### src/rtl/tmds_decoder.sv
// TMDS channel decoder: finds the bit alignment of a deserialized 10-bit stream
// by hunting for control tokens, then decodes pixel bytes and control bits.
module tmds_decoder #(
  parameter int unsigned SEARCH_TIMEOUT = 2048,
  parameter int unsigned LOCK_TOKENS    = 8,
  parameter int unsigned LOSS_TIMEOUT   = 4096
) (
  input  logic       pixclk,
  input  logic       rstn,
  input  logic [9:0] tmds_word,
  output logic [7:0] data,
  output logic       de,
  output logic [1:0] ctrl,
  output logic       locked,
  output logic [3:0] bit_offset
);

  localparam int unsigned TMAX = (SEARCH_TIMEOUT > LOSS_TIMEOUT) ? SEARCH_TIMEOUT : LOSS_TIMEOUT;
  localparam int unsigned TW   = $clog2(TMAX) + 1;
  localparam int unsigned CW   = $clog2(LOCK_TOKENS) + 1;

  typedef enum logic [1:0] {SEARCH, VERIFY, LOCKED} state_t;

  state_t          state;
  logic [3:0]      off;
  logic [TW-1:0]   timer;
  logic [CW-1:0]   tok_cnt;
  logic [9:0]      prev_word;

  logic [19:0]     window;
  logic [9:0]      a_word;
  logic            is_tok;
  logic [1:0]      tok_code;

  // Stage-1 copy of the aligned word, paired with the FSM state it produced
  logic [9:0]      a_q;
  logic            tok_q;
  logic [1:0]      code_q;
  logic [7:0]      dec_byte;
  logic [3:0]      off_next;

  assign window   = {tmds_word, prev_word};
  assign a_word   = window[off +: 10];
  assign off_next = (off == 4'd9) ? 4'd0 : off + 4'd1;

  always_comb begin
    is_tok   = 1'b1;
    tok_code = 2'b00;
    case (a_word)
      10'b1101010100: tok_code = 2'b00;
      10'b0010101011: tok_code = 2'b01;
      10'b0101010100: tok_code = 2'b10;
      10'b1010101011: tok_code = 2'b11;
      default:        is_tok   = 1'b0;
    endcase
  end

  always_comb begin
    logic [7:0] v;
    v        = a_q[9] ? ~a_q[7:0] : a_q[7:0];
    dec_byte = '0;
    dec_byte[0] = v[0];
    for (int unsigned i = 1; i < 8; i++) begin
      dec_byte[i] = a_q[8] ? (v[i] ^ v[i-1]) : ~(v[i] ^ v[i-1]);
    end
  end

  always_ff @(posedge pixclk or negedge rstn) begin
    if (!rstn) begin
      prev_word <= '0;
      state     <= SEARCH;
      off       <= '0;
      timer     <= '0;
      tok_cnt   <= '0;
      a_q       <= '0;
      tok_q     <= 1'b0;
      code_q    <= '0;
    end else begin
      prev_word <= tmds_word;
      a_q       <= a_word;
      tok_q     <= is_tok;
      code_q    <= tok_code;
      case (state)
        SEARCH: begin
          if (is_tok) begin
            timer   <= '0;
            tok_cnt <= CW'(1);
            state   <= (LOCK_TOKENS <= 1) ? LOCKED : VERIFY;
          end else if (timer == TW'(SEARCH_TIMEOUT - 1)) begin
            off   <= off_next;
            timer <= '0;
          end else begin
            timer <= timer + TW'(1);
          end
        end
        VERIFY: begin
          if (is_tok) begin
            tok_cnt <= tok_cnt + CW'(1);
            if (tok_cnt == CW'(LOCK_TOKENS - 1)) begin
              state <= LOCKED;
              timer <= '0;
            end
          end else begin
            state   <= SEARCH;
            off     <= off_next;
            timer   <= '0;
            tok_cnt <= '0;
          end
        end
        LOCKED: begin
          if (is_tok) begin
            timer <= '0;
          end else if (timer == TW'(LOSS_TIMEOUT - 1)) begin
            state   <= SEARCH;
            off     <= off_next;
            timer   <= '0;
            tok_cnt <= '0;
          end else begin
            timer <= timer + TW'(1);
          end
        end
        default: begin
          state   <= SEARCH;
          off     <= '0;
          timer   <= '0;
          tok_cnt <= '0;
        end
      endcase
    end
  end

  // state/off here already reflect the word held in a_q, so lock gain and loss
  // land on the very word that caused them
  always_ff @(posedge pixclk or negedge rstn) begin
    if (!rstn) begin
      data       <= '0;
      de         <= 1'b0;
      ctrl       <= '0;
      locked     <= 1'b0;
      bit_offset <= '0;
    end else begin
      bit_offset <= off;
      if (state == LOCKED) begin
        locked <= 1'b1;
        if (tok_q) begin
          de   <= 1'b0;
          ctrl <= code_q;
          data <= '0;
        end else begin
          de   <= 1'b1;
          data <= dec_byte;
        end
      end else begin
        locked <= 1'b0;
        de     <= 1'b0;
        ctrl   <= '0;
        data   <= '0;
      end
    end
  end

endmodule

### config.mk
export PLATFORM = ihp-sg13g2
export DESIGN_NAME = tmds_decoder
export DESIGN_NICKNAME = d
export VERILOG_FILES = /design/src/rtl/tmds_decoder.sv
export SDC_FILE = /design/constraint.sdc
export NUM_CORES = 1
export LEC_CHECK = 0
export ABC_AREA = 1
export BUFFER_PORTS_ARGS = -buffer_cell sg13g2_buf_2
export CORE_ASPECT_RATIO = 1.4
export CORE_MARGIN = 20
export CORE_UTILIZATION = 55
export CTS_BUF_LIST = sg13g2_buf_4 sg13g2_buf_8
export DETAILED_ROUTE_END_ITERATION = 10
export HOLD_SLACK_MARGIN = 0.03
export PLACE_DENSITY = 0.76
export SLEW_MARGIN = 0
export SYNTH_ARGS = -nofsm -noshare
export SYNTH_HDL_FRONTEND = slang
export SYNTH_SLANG_ARGS = --single-unit
### constraint.sdc
create_clock -name pixclk -period 1.8 [get_ports pixclk]
set_input_delay 0.36 -clock pixclk [delete_from_list [all_inputs] [get_ports pixclk]]
set_output_delay 0.36 -clock pixclk [all_outputs]
set_load 0.1 [all_outputs]
==> summary.md, run 1 <==
| Metric | Value |
|---|---|
| Status | `complete, but fails checks` |
| Failing checks | `max-fanout violations` |
| Endpoints failing hold | `0` |
| Vias/cell | `5.82` |
| Clk Tree Root Cell | `buf_4` |
| Reg power frac | `0.430` |
| Top_reg_cell synth | `dfrbpq_1` |
| Syn Inst Count | `442` |
| Metal4 wire len | `644 um` |
| Comb pwr share | `0.386` |
| Relative slew slack | `0.901` |
| Leakage Power | `284 nW` |
| Flops & latches, synth | `62` |
| Peak VDD IR | `7310 uV` |
| Sw Share | `0.324` |
| Achievable Freq | `564 MHz` |
| Layout Nets | `554` |
| Pwr dens | `750 nW/um2` |
| Via count | `3,154` |
| Syn Area/Cell | `14.6 um2` |
| Share of the yosys chip area belonging to registers | `0.472` |
| Core area | `11,400 um2` |
| Clock slew at reported path FFs | `0.03 ns` |
| Num CTS Buffers | `17` |
| Syn Nets | `454` |
| Rows | `33` |
| H-tree levels | `4` |
| Crit-path max FO | `8` |
| Initial antenna violation count | `0` |
| First-pass GRT wire length | `17,200 um` |
| Metal3 Wirelength | `4000 um` |
| MaxCap Viol Count | `0` |
| Final Wtd Congestion | `0.495` |
| Fin Clk Skew | `0.00537 ns` |
| Layout area overhead | `16.8%` |
| RSZ-0062 raised after global routing | `yes` |
| Synthesized area | `6440 um2` |
| Layout Cell Area excl Fill | `7520 um2` |
| Ys Warns | `1` |
| Tapcell count | `0` |
| Fin worst setup slack | `0.0259 ns` |
| Area of the multi-input gates | `2940 um2` |
| DRC viols | `0` |
| Worst EP required | `1.99 ns` |
| Setup TNS Final | `0 ns` |
| Clk Latency, worst-skew pair | `0.33 ns` |
| Hold_buf cts | `0` |
| Die area | `22,100 um2` |
| # IOs | `28` |
| Max-fanout violation count | `1` |
| CTS tree | `done` |
| Number of distinct library cells after synthesis | `30` |
| DP Worst Slack | `-0.0893 ns` |
| Hold Crit Class | `in -> reg` |
| Vias in the first global route | `2,907` |
| Final setup fails | `0` |
| Placed instance area | `6760 um2` |
| Slew @ Worst Pin | `0.249 ns` |
| Chip Width | `131 um` |
| Final wirelength | `10,800 um` |
| Overflow after GRT | `0` |
| Arr. time, crit path | `1.97 ns` |
| Crit Path Category | `reg -> reg` |
| Initial Util | `0.566` |
| Crit. End Element | `flop` |
| PortBufs | `27` |
| Die height | `168 um` |
| Pins Over Slew Limit | `0` |
| Final period util | `0.986` |
| FF/Latch Area | `3040 um2` |
| Fillcell total | `599` |
| Sw power | `0.00183 W` |
| CP startpoint kind | `flop` |
| Total power | `0.00564 W` |
| # diodes | `0` |
| Post-layout minimum cycle time | `1.77 ns` |
| Initial DRT Pass Iterations | `4` |
| Clock network fraction of design power | `0.183` |
| Routed Antenna Nets | `0` |
| Dpl hpwl | `8190 um` |
| DRT Metal2 WL | `6150 um` |
| Share of layout cells above drive strength 1 | `0.242` |
| Largest net degree at the start of global routing | `17` |
| Clk buf depth | `2` |
| P_int | `0.00381 W` |
| GRT Util Overall | `0.0679` |
| First DRT Iteration DRCs | `173` |
| CTS sink count | `62` |
| Routed WL per cell | `19.9 um` |
[power by group through the flow]
stage / Combinational, W / Clock (W) / Sequential [W]
floorplan: 0.00149 / 0 / 0.00251
global placement: 0.00186 / 0 / 0.00243
detailed placement: 0.00189 / 0 / 0.00243
CTS: 0.00191 / 0.00106 / 0.00242
global route: 0.00239 / 0.00111 / 0.00245
finish: 0.00218 / 0.00103 / 0.00242
[cell usage after synthesis, drive strengths merged, types with 2 or more instances]
cell	n	share of area
nand2b	8	0.011
o21ai	27	0.038
a21oi	18	0.027
nand2	130	0.16
nor3	7	0.011
nor4	2	0.0034
nand3	58	0.082
nor2b	9	0.015
buf	13	0.043
a22oi	2	0.0034
inv	43	0.041
nor2	45	0.054
dfrbpq	62	0.47
nand4	2	0.0034
xnor2	12	0.027
xor2	2	0.0045
[cells by family after synthesis]
group | count (synthesis) | share of synthesized area
compound gates | 48 | 0.0705
xor+xnor | 14 | 0.0316
buf+inv | 56 | 0.0843
flops | 62 | 0.472
simple gates | 262 | 0.342
[worst max-delay path, stage by stage (launching register included)]
cell and delay, ns:
dfrbpq_2 0.25, inv_4 0.08, buf_16 0.09, nand2_2 0.04, nand3_1 0.11, buf_1 0.10, nand2_1 0.03, nand2_1 0.05
nand3_1 0.06, nand2_2 0.10, nor3_2 0.12, nand3_1 0.09, buf_2 0.11, a21oi_2 0.11, nand2_2 0.10, buf_8 0.10
o21ai_1 0.10
[per-stage QoR]
stage / utilization / cells / hold slack (ns)
CTS: 0.633 / 522 / 0.115
finish: 0.661 / 542 / 0.132
global placement: 0.594 / 499 / 0.255
floorplan: - / 442 / 0.212
detailed placement: 0.594 / 499 / 0.255
global route: 0.661 / 542 / 0.101
[placed cells by master, fill, tap and decap left out]
| cell type | synthesis | layout |
|---|---|---|
| a21o_1 | 1 | 1 |
| a21oi_1 | 16 | 13 |
| a21oi_2 | 2 | 5 |
| a22oi_1 | 2 | 2 |
| and3_1 | 1 | 1 |
| buf_1 | 2 | 49 |
| buf_16 | 2 | 1 |
| buf_2 | 2 | 37 |
| buf_4 | 1 | 5 |
| buf_8 | 6 | 19 |
| dfrbpq_1 | 62 | 59 |
| dfrbpq_2 | 0 | 3 |
| inv_1 | 35 | 37 |
| inv_2 | 6 | 6 |
| inv_4 | 1 | 1 |
| inv_8 | 1 | 1 |
| nand2_1 | 106 | 95 |
| nand2_2 | 24 | 35 |
| nand2b_1 | 8 | 8 |
| nand3_1 | 58 | 58 |
| nand4_1 | 2 | 2 |
| nor2_1 | 39 | 33 |
| nor2_2 | 6 | 12 |
| nor2b_1 | 5 | 5 |
| nor2b_2 | 4 | 4 |
| nor3_1 | 6 | 5 |
| nor3_2 | 1 | 2 |
| nor4_1 | 2 | 2 |
| o21ai_1 | 27 | 27 |
| xnor2_1 | 12 | 12 |
| xor2_1 | 2 | 2 |
[sequential cells by signal, indices dropped and copies added, names as in the netlist]
register / flops
de: 1
code_q: 2
tok_cnt: 4
locked: 1
data: 8
state: 2
bit_offset: 4
ctrl: 2
prev_word: 10
timer: 13
tok_q: 1
a_q: 10
off: 4
[metal layers]
metal   part of all wire  track usage
Metal4             0.060      0.00171
Metal5                 0            0
Metal2              0.57        0.193
Metal3              0.37       0.0910
[path summary, 6_finish.rpt]
kind / startpoint / to / slack (ns) / depth (start not counted)
max in group asynchronous: rstn / data[7] / 1.06 / 3
min in group asynchronous: rstn / bit_offset[1] / 0.26 / 1
worst max register to register: off[0] / timer[5] / 0.03 / 16
worst max-delay path: off[0] / timer[5] / 0.03 / 16
worst min register to register: off[2] / bit_offset[2] / 0.26 / 0
worst min-delay path: tmds_word[5] / prev_word[5] / 0.13 / 1
[final cells by class]
type,count,area share
multi-input cells,324,0.392
inverters,43,0.0350
clock buffers,17,0.0521
repair buffers,94,0.115
clock inverters,2,0.00145
flip-flops and latches,62,0.405
[timing repair]
action | CTS | global route
endpoints found under the setup margin | 21 | 23
resized for setup | 2 | 34
setup buffers | 4 | 20
pin swaps | 3 | 23
Power figures use the tool's default switching activity.
==> inputs of run 2 (changes only) <==
--- a/config.mk
+++ b/config.mk
@@ -6,14 +6,14 @@
 export NUM_CORES = 1
 export LEC_CHECK = 0
 export ABC_AREA = 1
-export BUFFER_PORTS_ARGS = -buffer_cell sg13g2_buf_2
 export CORE_ASPECT_RATIO = 1.4
 export CORE_MARGIN = 20
 export CORE_UTILIZATION = 55
 export CTS_BUF_LIST = sg13g2_buf_4 sg13g2_buf_8
 export DETAILED_ROUTE_END_ITERATION = 10
+export DONT_BUFFER_PORTS = 1
 export HOLD_SLACK_MARGIN = 0.03
-export PLACE_DENSITY = 0.76
+export PLACE_DENSITY = 0.73
 export SLEW_MARGIN = 0
 export SYNTH_ARGS = -nofsm -noshare
 export SYNTH_HDL_FRONTEND = slang
==> run 2 against run 1 <==
  * The run still ends with max-fanout violations unresolved
  * Routed wire length decreased by 0.76%
  * Worst setup slack got worse by 0.0083 ns
  * Sequential power increased by 5%
  * Die area unchanged
  * Combinational power decreased by 9%
  * Critical endpoint is now timer[6]
  * Largest power group unchanged
  * Highest routed layer unchanged
==> summary.md, run 2 (synthesized netlist as in run 1, its figures left out) <==
| Metric | Value |
|---|---|
| Worst EP required | `2.00 ns` |
| Peak VDD IR | `31,400 uV` |
| First-pass GRT wire length | `16,800 um` |
| Final Wtd Congestion | `0.499` |
| Largest net degree at the start of global routing | `63` |
| Post-layout minimum cycle time | `1.78 ns` |
| Relative slew slack | `0.824` |
| Reg with most FFs | `timer` |
| CP startpoint kind | `flop` |
| Crit Path Category | `reg -> reg` |
| Num CTS Buffers | `17` |
| Fin Clk Skew | `0.00530 ns` |
| Top Layer Used | `Metal4` |
| Leakage Power | `292 nW` |
| Commonest non-fill, non-tap cell in the layout | `nand2_1` |
| Clk buf depth | `2` |
| PortBufs | `0` |
| Final wirelength | `10,700 um` |
| Clk Tree Root Cell | `buf_4` |
| Slew @ Worst Pin | `0.441 ns` |
| Clk Latency, worst-skew pair | `0.33 ns` |
| GRT Util Overall | `0.0675` |
| Chip Width | `131 um` |
| Via count | `3,063` |
| Share of layout cells above drive strength 1 | `0.211` |
| Routed WL per cell | `20.8 um` |
| Initial antenna violation count | `0` |
| Final setup fails | `0` |
| DP Worst Slack | `-0.0956 ns` |
| Layout area overhead | `14.7%` |
| Die height | `168 um` |
| Pwr dens | `758 nW/um2` |
| Initial Util | `0.566` |
| MaxCap Viol Count | `0` |
| Final period util | `0.990` |
| Rows | `33` |
| Status | `complete, but fails checks` |
| Crit. End Element | `flop` |
| Metal3 Wirelength | `4030 um` |
| Max reg flops | `13` |
| CTS sink count | `62` |
| H-tree levels | `4` |
| CTS tree | `done` |
| Clock slew at reported path FFs | `0.03 ns` |
| Tapcell count | `0` |
| Hold Crit Class | `in -> async` |
| Arr. time, crit path | `1.98 ns` |
| Most frequent cells in the layout | `89 x nand2_1, 59 x dfrbpq_1, 58 x nand3_1` |
| DRC viols | `0` |
| Metal4 wire len | `544 um` |
| Core area | `11,400 um2` |
| Largest registers | `timer: 13 flops, a_q: 10 flops, prev_word: 10 flops` |
| RSZ-0062 raised after global routing | `yes` |
| Routed Antenna Nets | `0` |
| Fin worst setup slack | `0.0176 ns` |
| Post-Route Utilization | `0.649` |
| Failing checks | `max-fanout violations` |
| Layout Nets | `528` |
| Endpoints failing hold | `0` |
| Dpl hpwl | `7760 um` |
| Max-fanout violation count | `1` |
| Vias/cell | `5.94` |
| Overflow after GRT | `0` |
| Pins Over Slew Limit | `0` |
| Crit-path max FO | `7` |
| Initial DRT Pass Iterations | `4` |
| First DRT Iteration DRCs | `228` |
| Vias in the first global route | `2,723` |
| # IOs | `28` |
| Die area | `22,100 um2` |
| DRT Metal2 WL | `6150 um` |
| # diodes | `0` |
| Achievable Freq | `561 MHz` |
-- run 2: cell types whose count changed in the layout (fill, tap and decap cells not counted), moves of 4 or more --
cell,previous run,this run
nand2_1,95,89
nand2_2,35,41
buf_8,19,23
dlygate4sd3_1,0,10
buf_2,37,13
buf_4,5,1
buf_1,49,38
-- run 2: timing repair --
action | CTS | global route
hold endpoints to repair | 0 | 10
hold buffers | 0 | 10
gates resized for setup | 4 | 38
setup endpoints to repair | 20 | 23
setup buffers | 3 | 23
pin swaps | 3 | 20
-- run 2: stage by stage --
| step | TNS [ns] | instances | area [um2] | hold slack [ns] | power, W |
|---|---|---|---|---|---|
| after floorplan | 0 | 442 | 6440 | 0.212 | 0.00400 |
| after global placement | -0.436 | 461 | 6450 | 0.259 | 0.00425 |
| after detailed placement | -0.839 | 461 | 6450 | 0.258 | 0.00428 |
| after CTS | 0 | 483 | 6880 | 0.0362 | 0.00536 |
| after global routing | -1.96 | 516 | 7380 | 0.123 | 0.00592 |
| final | 0 | 516 | 7380 | 0.131 | 0.00560 |
-- run 2: metal layers --
layer,vias to the layer above,GRT usage
Metal4,0,0.000639
Metal3,99,0.0918
Metal2,1349,0.191
Metal5,-,0
Metal1,1615,-
-- run 2: area by class of cell --
| type | instances | area, um2 |
|---|---|---|
| fillers | 602 | 4000 |
| flip-flops and latches | 62 | 3040 |
| multi-input cells | 324 | 2950 |
| repair buffers | 68 | 722 |
| clock buffers | 17 | 392 |
| inverters | 43 | 263 |
| clock inverters | 2 | 10.9 |
-- run 2: critical path, cell delays in order (launching register included) --
cell	delay, ns
dfrbpq_2	0.26
inv_4	0.07
buf_8	0.09
nand2_1	0.05
nand3_1	0.14
nand2_1	0.07
nand2_1	0.06
nand3_1	0.08
nand2_2	0.08
nor3_1	0.12
nand3_1	0.18
a21oi_2	0.14
nand2_2	0.12
buf_2	0.12
o21ai_1	0.09
-- run 2: final timing paths --
kind | depth (start not counted) | endpoint | start | slack [ns]
max | 14 | timer[6] | off[0] | 0.02
min | 0 | off[0] | rstn | 0.13
max reg2reg | 14 | timer[6] | off[0] | 0.02
min reg2reg | 0 | bit_offset[2] | off[2] | 0.27
max in group asynchronous | 0 | a_q[8] | rstn | 1.62
min in group pixclk | 0 | bit_offset[2] | off[2] | 0.27
-- run 2: power breakdown --
| group | switching [W] | internal, W |
|---|---|---|
| Sequential | 0.000277 | 0.00227 |
| Combinational | 0.00114 | 0.000849 |
| Clock | 0.000379 | 0.000671 |
==> inputs of run 3 (changes only) <==
--- a/config.mk
+++ b/config.mk
@@ -5,15 +5,13 @@
 export SDC_FILE = /design/constraint.sdc
 export NUM_CORES = 1
 export LEC_CHECK = 0
-export ABC_AREA = 1
 export CORE_ASPECT_RATIO = 1.4
 export CORE_MARGIN = 20
-export CORE_UTILIZATION = 55
+export CORE_UTILIZATION = 40
 export CTS_BUF_LIST = sg13g2_buf_4 sg13g2_buf_8
 export DETAILED_ROUTE_END_ITERATION = 10
 export DONT_BUFFER_PORTS = 1
 export HOLD_SLACK_MARGIN = 0.03
-export PLACE_DENSITY = 0.73
 export SLEW_MARGIN = 0
 export SYNTH_ARGS = -nofsm -noshare
 export SYNTH_HDL_FRONTEND = slang
==> run 3 against run 2 <==
  * The flow finishes with violations (max-fanout violations, negative setup slack)
  * Worst setup slack got worse by 0.13 ns
  * Via count decreased by 9.2%
  * Non-clock buffer count increased by 24
  * Global-route usage decreased by 1.1 points
  * Combinational power decreased by 89%
  * Hold slack improved by 0.029 ns
  * Utilization decreased by 17 points
  * Clock power about the same
  * Critical path depth increased by 1
  * Die area increased by 25%
  * Routed wire length increased by 2.2%
==> summary.md, run 3 <==
| Metric | Value |
|---|---|
| Leakage Power | `540 nW` |
| Post-synth top area cell | `dfrbpq_1` |
| CTS tree | `done` |
| Hold_buf cts | `0` |
| Final setup fails | `24` |
| Peak VDD IR | `4460 uV` |
| Core area | `15,200 um2` |
| Worst EP required | `1.89 ns` |
| Crit. End Element | `flop` |
| MaxCap Viol Count | `0` |
| Pins Over Slew Limit | `0` |
| First-pass GRT wire length | `17,700 um` |
| DRT Metal2 WL | `5840 um` |
| # IOs | `28` |
| Area share of the largest cell type after synthesis | `0.480` |
| Initial antenna violation count | `0` |
| Status | `complete, but fails checks` |
| Final period util | `1.06` |
| Endpoints failing hold | `0` |
| Final Wtd Congestion | `0.500` |
| Final Non-Filler Cells | `428` |
| Achievable Freq | `522 MHz` |
| Slew @ Worst Pin | `0.434 ns` |
| Fin Clk Skew | `0.00547 ns` |
| Num CTS Buffers | `17` |
| Hold Crit Class | `in -> reg` |
| DRC viols | `0` |
| Max reg flops | `13` |
| Clock slew at reported path FFs | `0.03 ns` |
| Dpl hpwl | `7870 um` |
| Ys Warns | `1` |
| Setup TNS Final | `-1.64 ns` |
| RSZ-0062 raised after global routing | `yes` |
| Vias/cell | `6.50` |
| Largest net degree at the start of global routing | `63` |
| Fin worst setup slack | `-0.115 ns` |
| Flops & latches, synth | `62` |
| Tapcell count | `0` |
| Syn Area/Cell | `18.9 um2` |
| Layout area overhead | `15.9%` |
| Flop-to-flop setup slack | `-0.11 ns` |
| Arr. time, crit path | `2.01 ns` |
| Initial Util | `0.415` |
| Most frequent cells in the layout | `71 x buf_1, 59 x dfrbpq_1, 31 x nor2_1` |
| Min Hold Slack | `0.160 ns` |
| Vias in the first global route | `2,743` |
| Synth top cells by count | `62 x dfrbpq_1, 31 x nor2_1, 27 x o21ai_1` |
| Relative slew slack | `0.827` |
| Most frequent cell after synthesis | `dfrbpq_1` |
| Via count | `2,781` |
| Share of layout cells above drive strength 1 | `0.133` |
| Largest cells by area after synthesis | `dfrbpq_1 48%, mux4_1 9.6%, xnor2_1 3.9%` |
| Largest registers | `timer: 13 flops, a_q: 10 flops, prev_word: 10 flops` |
| Total power | `0.00342 W` |
| First DRT Iteration DRCs | `180` |
| Max-fanout violation count | `1` |
| Post-layout minimum cycle time | `1.91 ns` |
| Metal4 wire len | `437 um` |
| Initial DRT Pass Iterations | `4` |
| GRT Util Overall | `0.0569` |
| Chip Width | `146 um` |
| PortBufs | `0` |
| Routed Antenna Nets | `0` |
| CP startpoint kind | `flop` |
| Pwr dens | `467 nW/um2` |
| H-tree levels | `4` |
| Share of the yosys chip area belonging to registers | `0.480` |
| Crit Path Category | `reg -> reg` |
| Number of distinct library cells after synthesis | `38` |
| Layout Nets | `440` |
| Crit-path max FO | `8` |
| # diodes | `0` |
| Reg with most FFs | `timer` |
| Routed WL per cell | `25.6 um` |
| Synthesized area | `6320 um2` |
| Metal3 Wirelength | `4680 um` |
| Placed instance count | `391` |
| Commonest non-fill, non-tap cell in the layout | `buf_1` |
| Rows | `38` |
| Syn Nets | `346` |
| Syn Inst Count | `334` |
| Top_reg_cell synth | `dfrbpq_1` |
| Clk Tree Root Cell | `buf_8` |
| Clk Latency, worst-skew pair | `0.23 ns` |
| CTS sink count | `62` |
| Die area | `27,600 um2` |
| Die height | `189 um` |
| Failing checks | `max-fanout violations, negative setup slack` |
| Final wirelength | `11,000 um` |
| Overflow after GRT | `0` |
| Clk buf depth | `2` |
-- run 3: kinds of logic (layout without fill, tap and decap cells) --
group,Yosys count,after routing,synth area share
multiplexers,34,34,0.150
buffers and inverters,44,138,0.0649
AND/OR/NAND/NOR,110,110,0.156
XOR/XNOR,21,21,0.0482
flip-flops,62,62,0.480
AO/OA/AOI/OAI,63,63,0.101
-- run 3: what timing repair did --
action / CTS / global route
setup buffers: 14 / 4
gates resized for setup: 13 / 0
pin swaps: 8 / 3
setup endpoints to repair: 23 / 25
-- run 3: where the power goes --
group | switching, W | total (W) | internal [W]
logic | 0.000102 | 0.000217 | 0.000115
registers | 0.000147 | 0.00213 | 0.00198
clock network | 0.000390 | 0.00108 | 0.000688
total | 0.000639 | 0.00342 | 0.00278
-- run 3: per-stage QoR --
stage	setup WS, ns	utilization	instance area [um2]
after floorplan	0.00412	-	6320
after global placement	-0.106	0.440	6710
after detailed placement	-0.168	0.440	6710
after CTS	-0.134	0.478	7280
after global routing	-0.232	0.481	7330
final	-0.115	0.481	7330
-- run 3: per-layer routing --
layer / up-vias / part of all wire / GRT usage
Metal1: 1432 / - / -
Metal2: 1261 / 0.53 / 0.146
Metal3: 88 / 0.43 / 0.0881
Metal4: 0 / 0.040 / 0
Metal5: - / 0 / 0
-- run 3: worst max-delay path, stage by stage (launching register included) --
cell      delay [ns]
dfrbpq_2        0.20
buf_8           0.09
buf_8           0.07
mux4_1          0.22
mux2_2          0.15
a221oi_1        0.18
buf_1           0.11
or4_1           0.07
or4_1           0.12
buf_8           0.10
inv_8           0.03
nor3_2          0.11
buf_8           0.11
buf_2           0.08
nand3_1         0.09
o21ai_1         0.05
-- run 3: layout make-up --
| cell class | count | area, um2 |
|---|---|---|
| fill | 863 | 7910 |
| sequential | 62 | 3040 |
| multi-input combinational | 228 | 2880 |
| timing repair buffer | 92 | 827 |
| clock buffer | 17 | 401 |
| inverter | 27 | 161 |
| clock inverter | 2 | 10.9 |
-- run 3: final timing paths --
path	to	depth (start not counted)	startpoint
max	timer[7]	15	off[1]
min	prev_word[8]	0	tmds_word[8]
max reg2reg	timer[7]	15	off[1]
min reg2reg	ctrl[0]	2	code_q[0]
max in group asynchronous	locked	0	rstn
min in group asynchronous	prev_word[0]	0	rstn
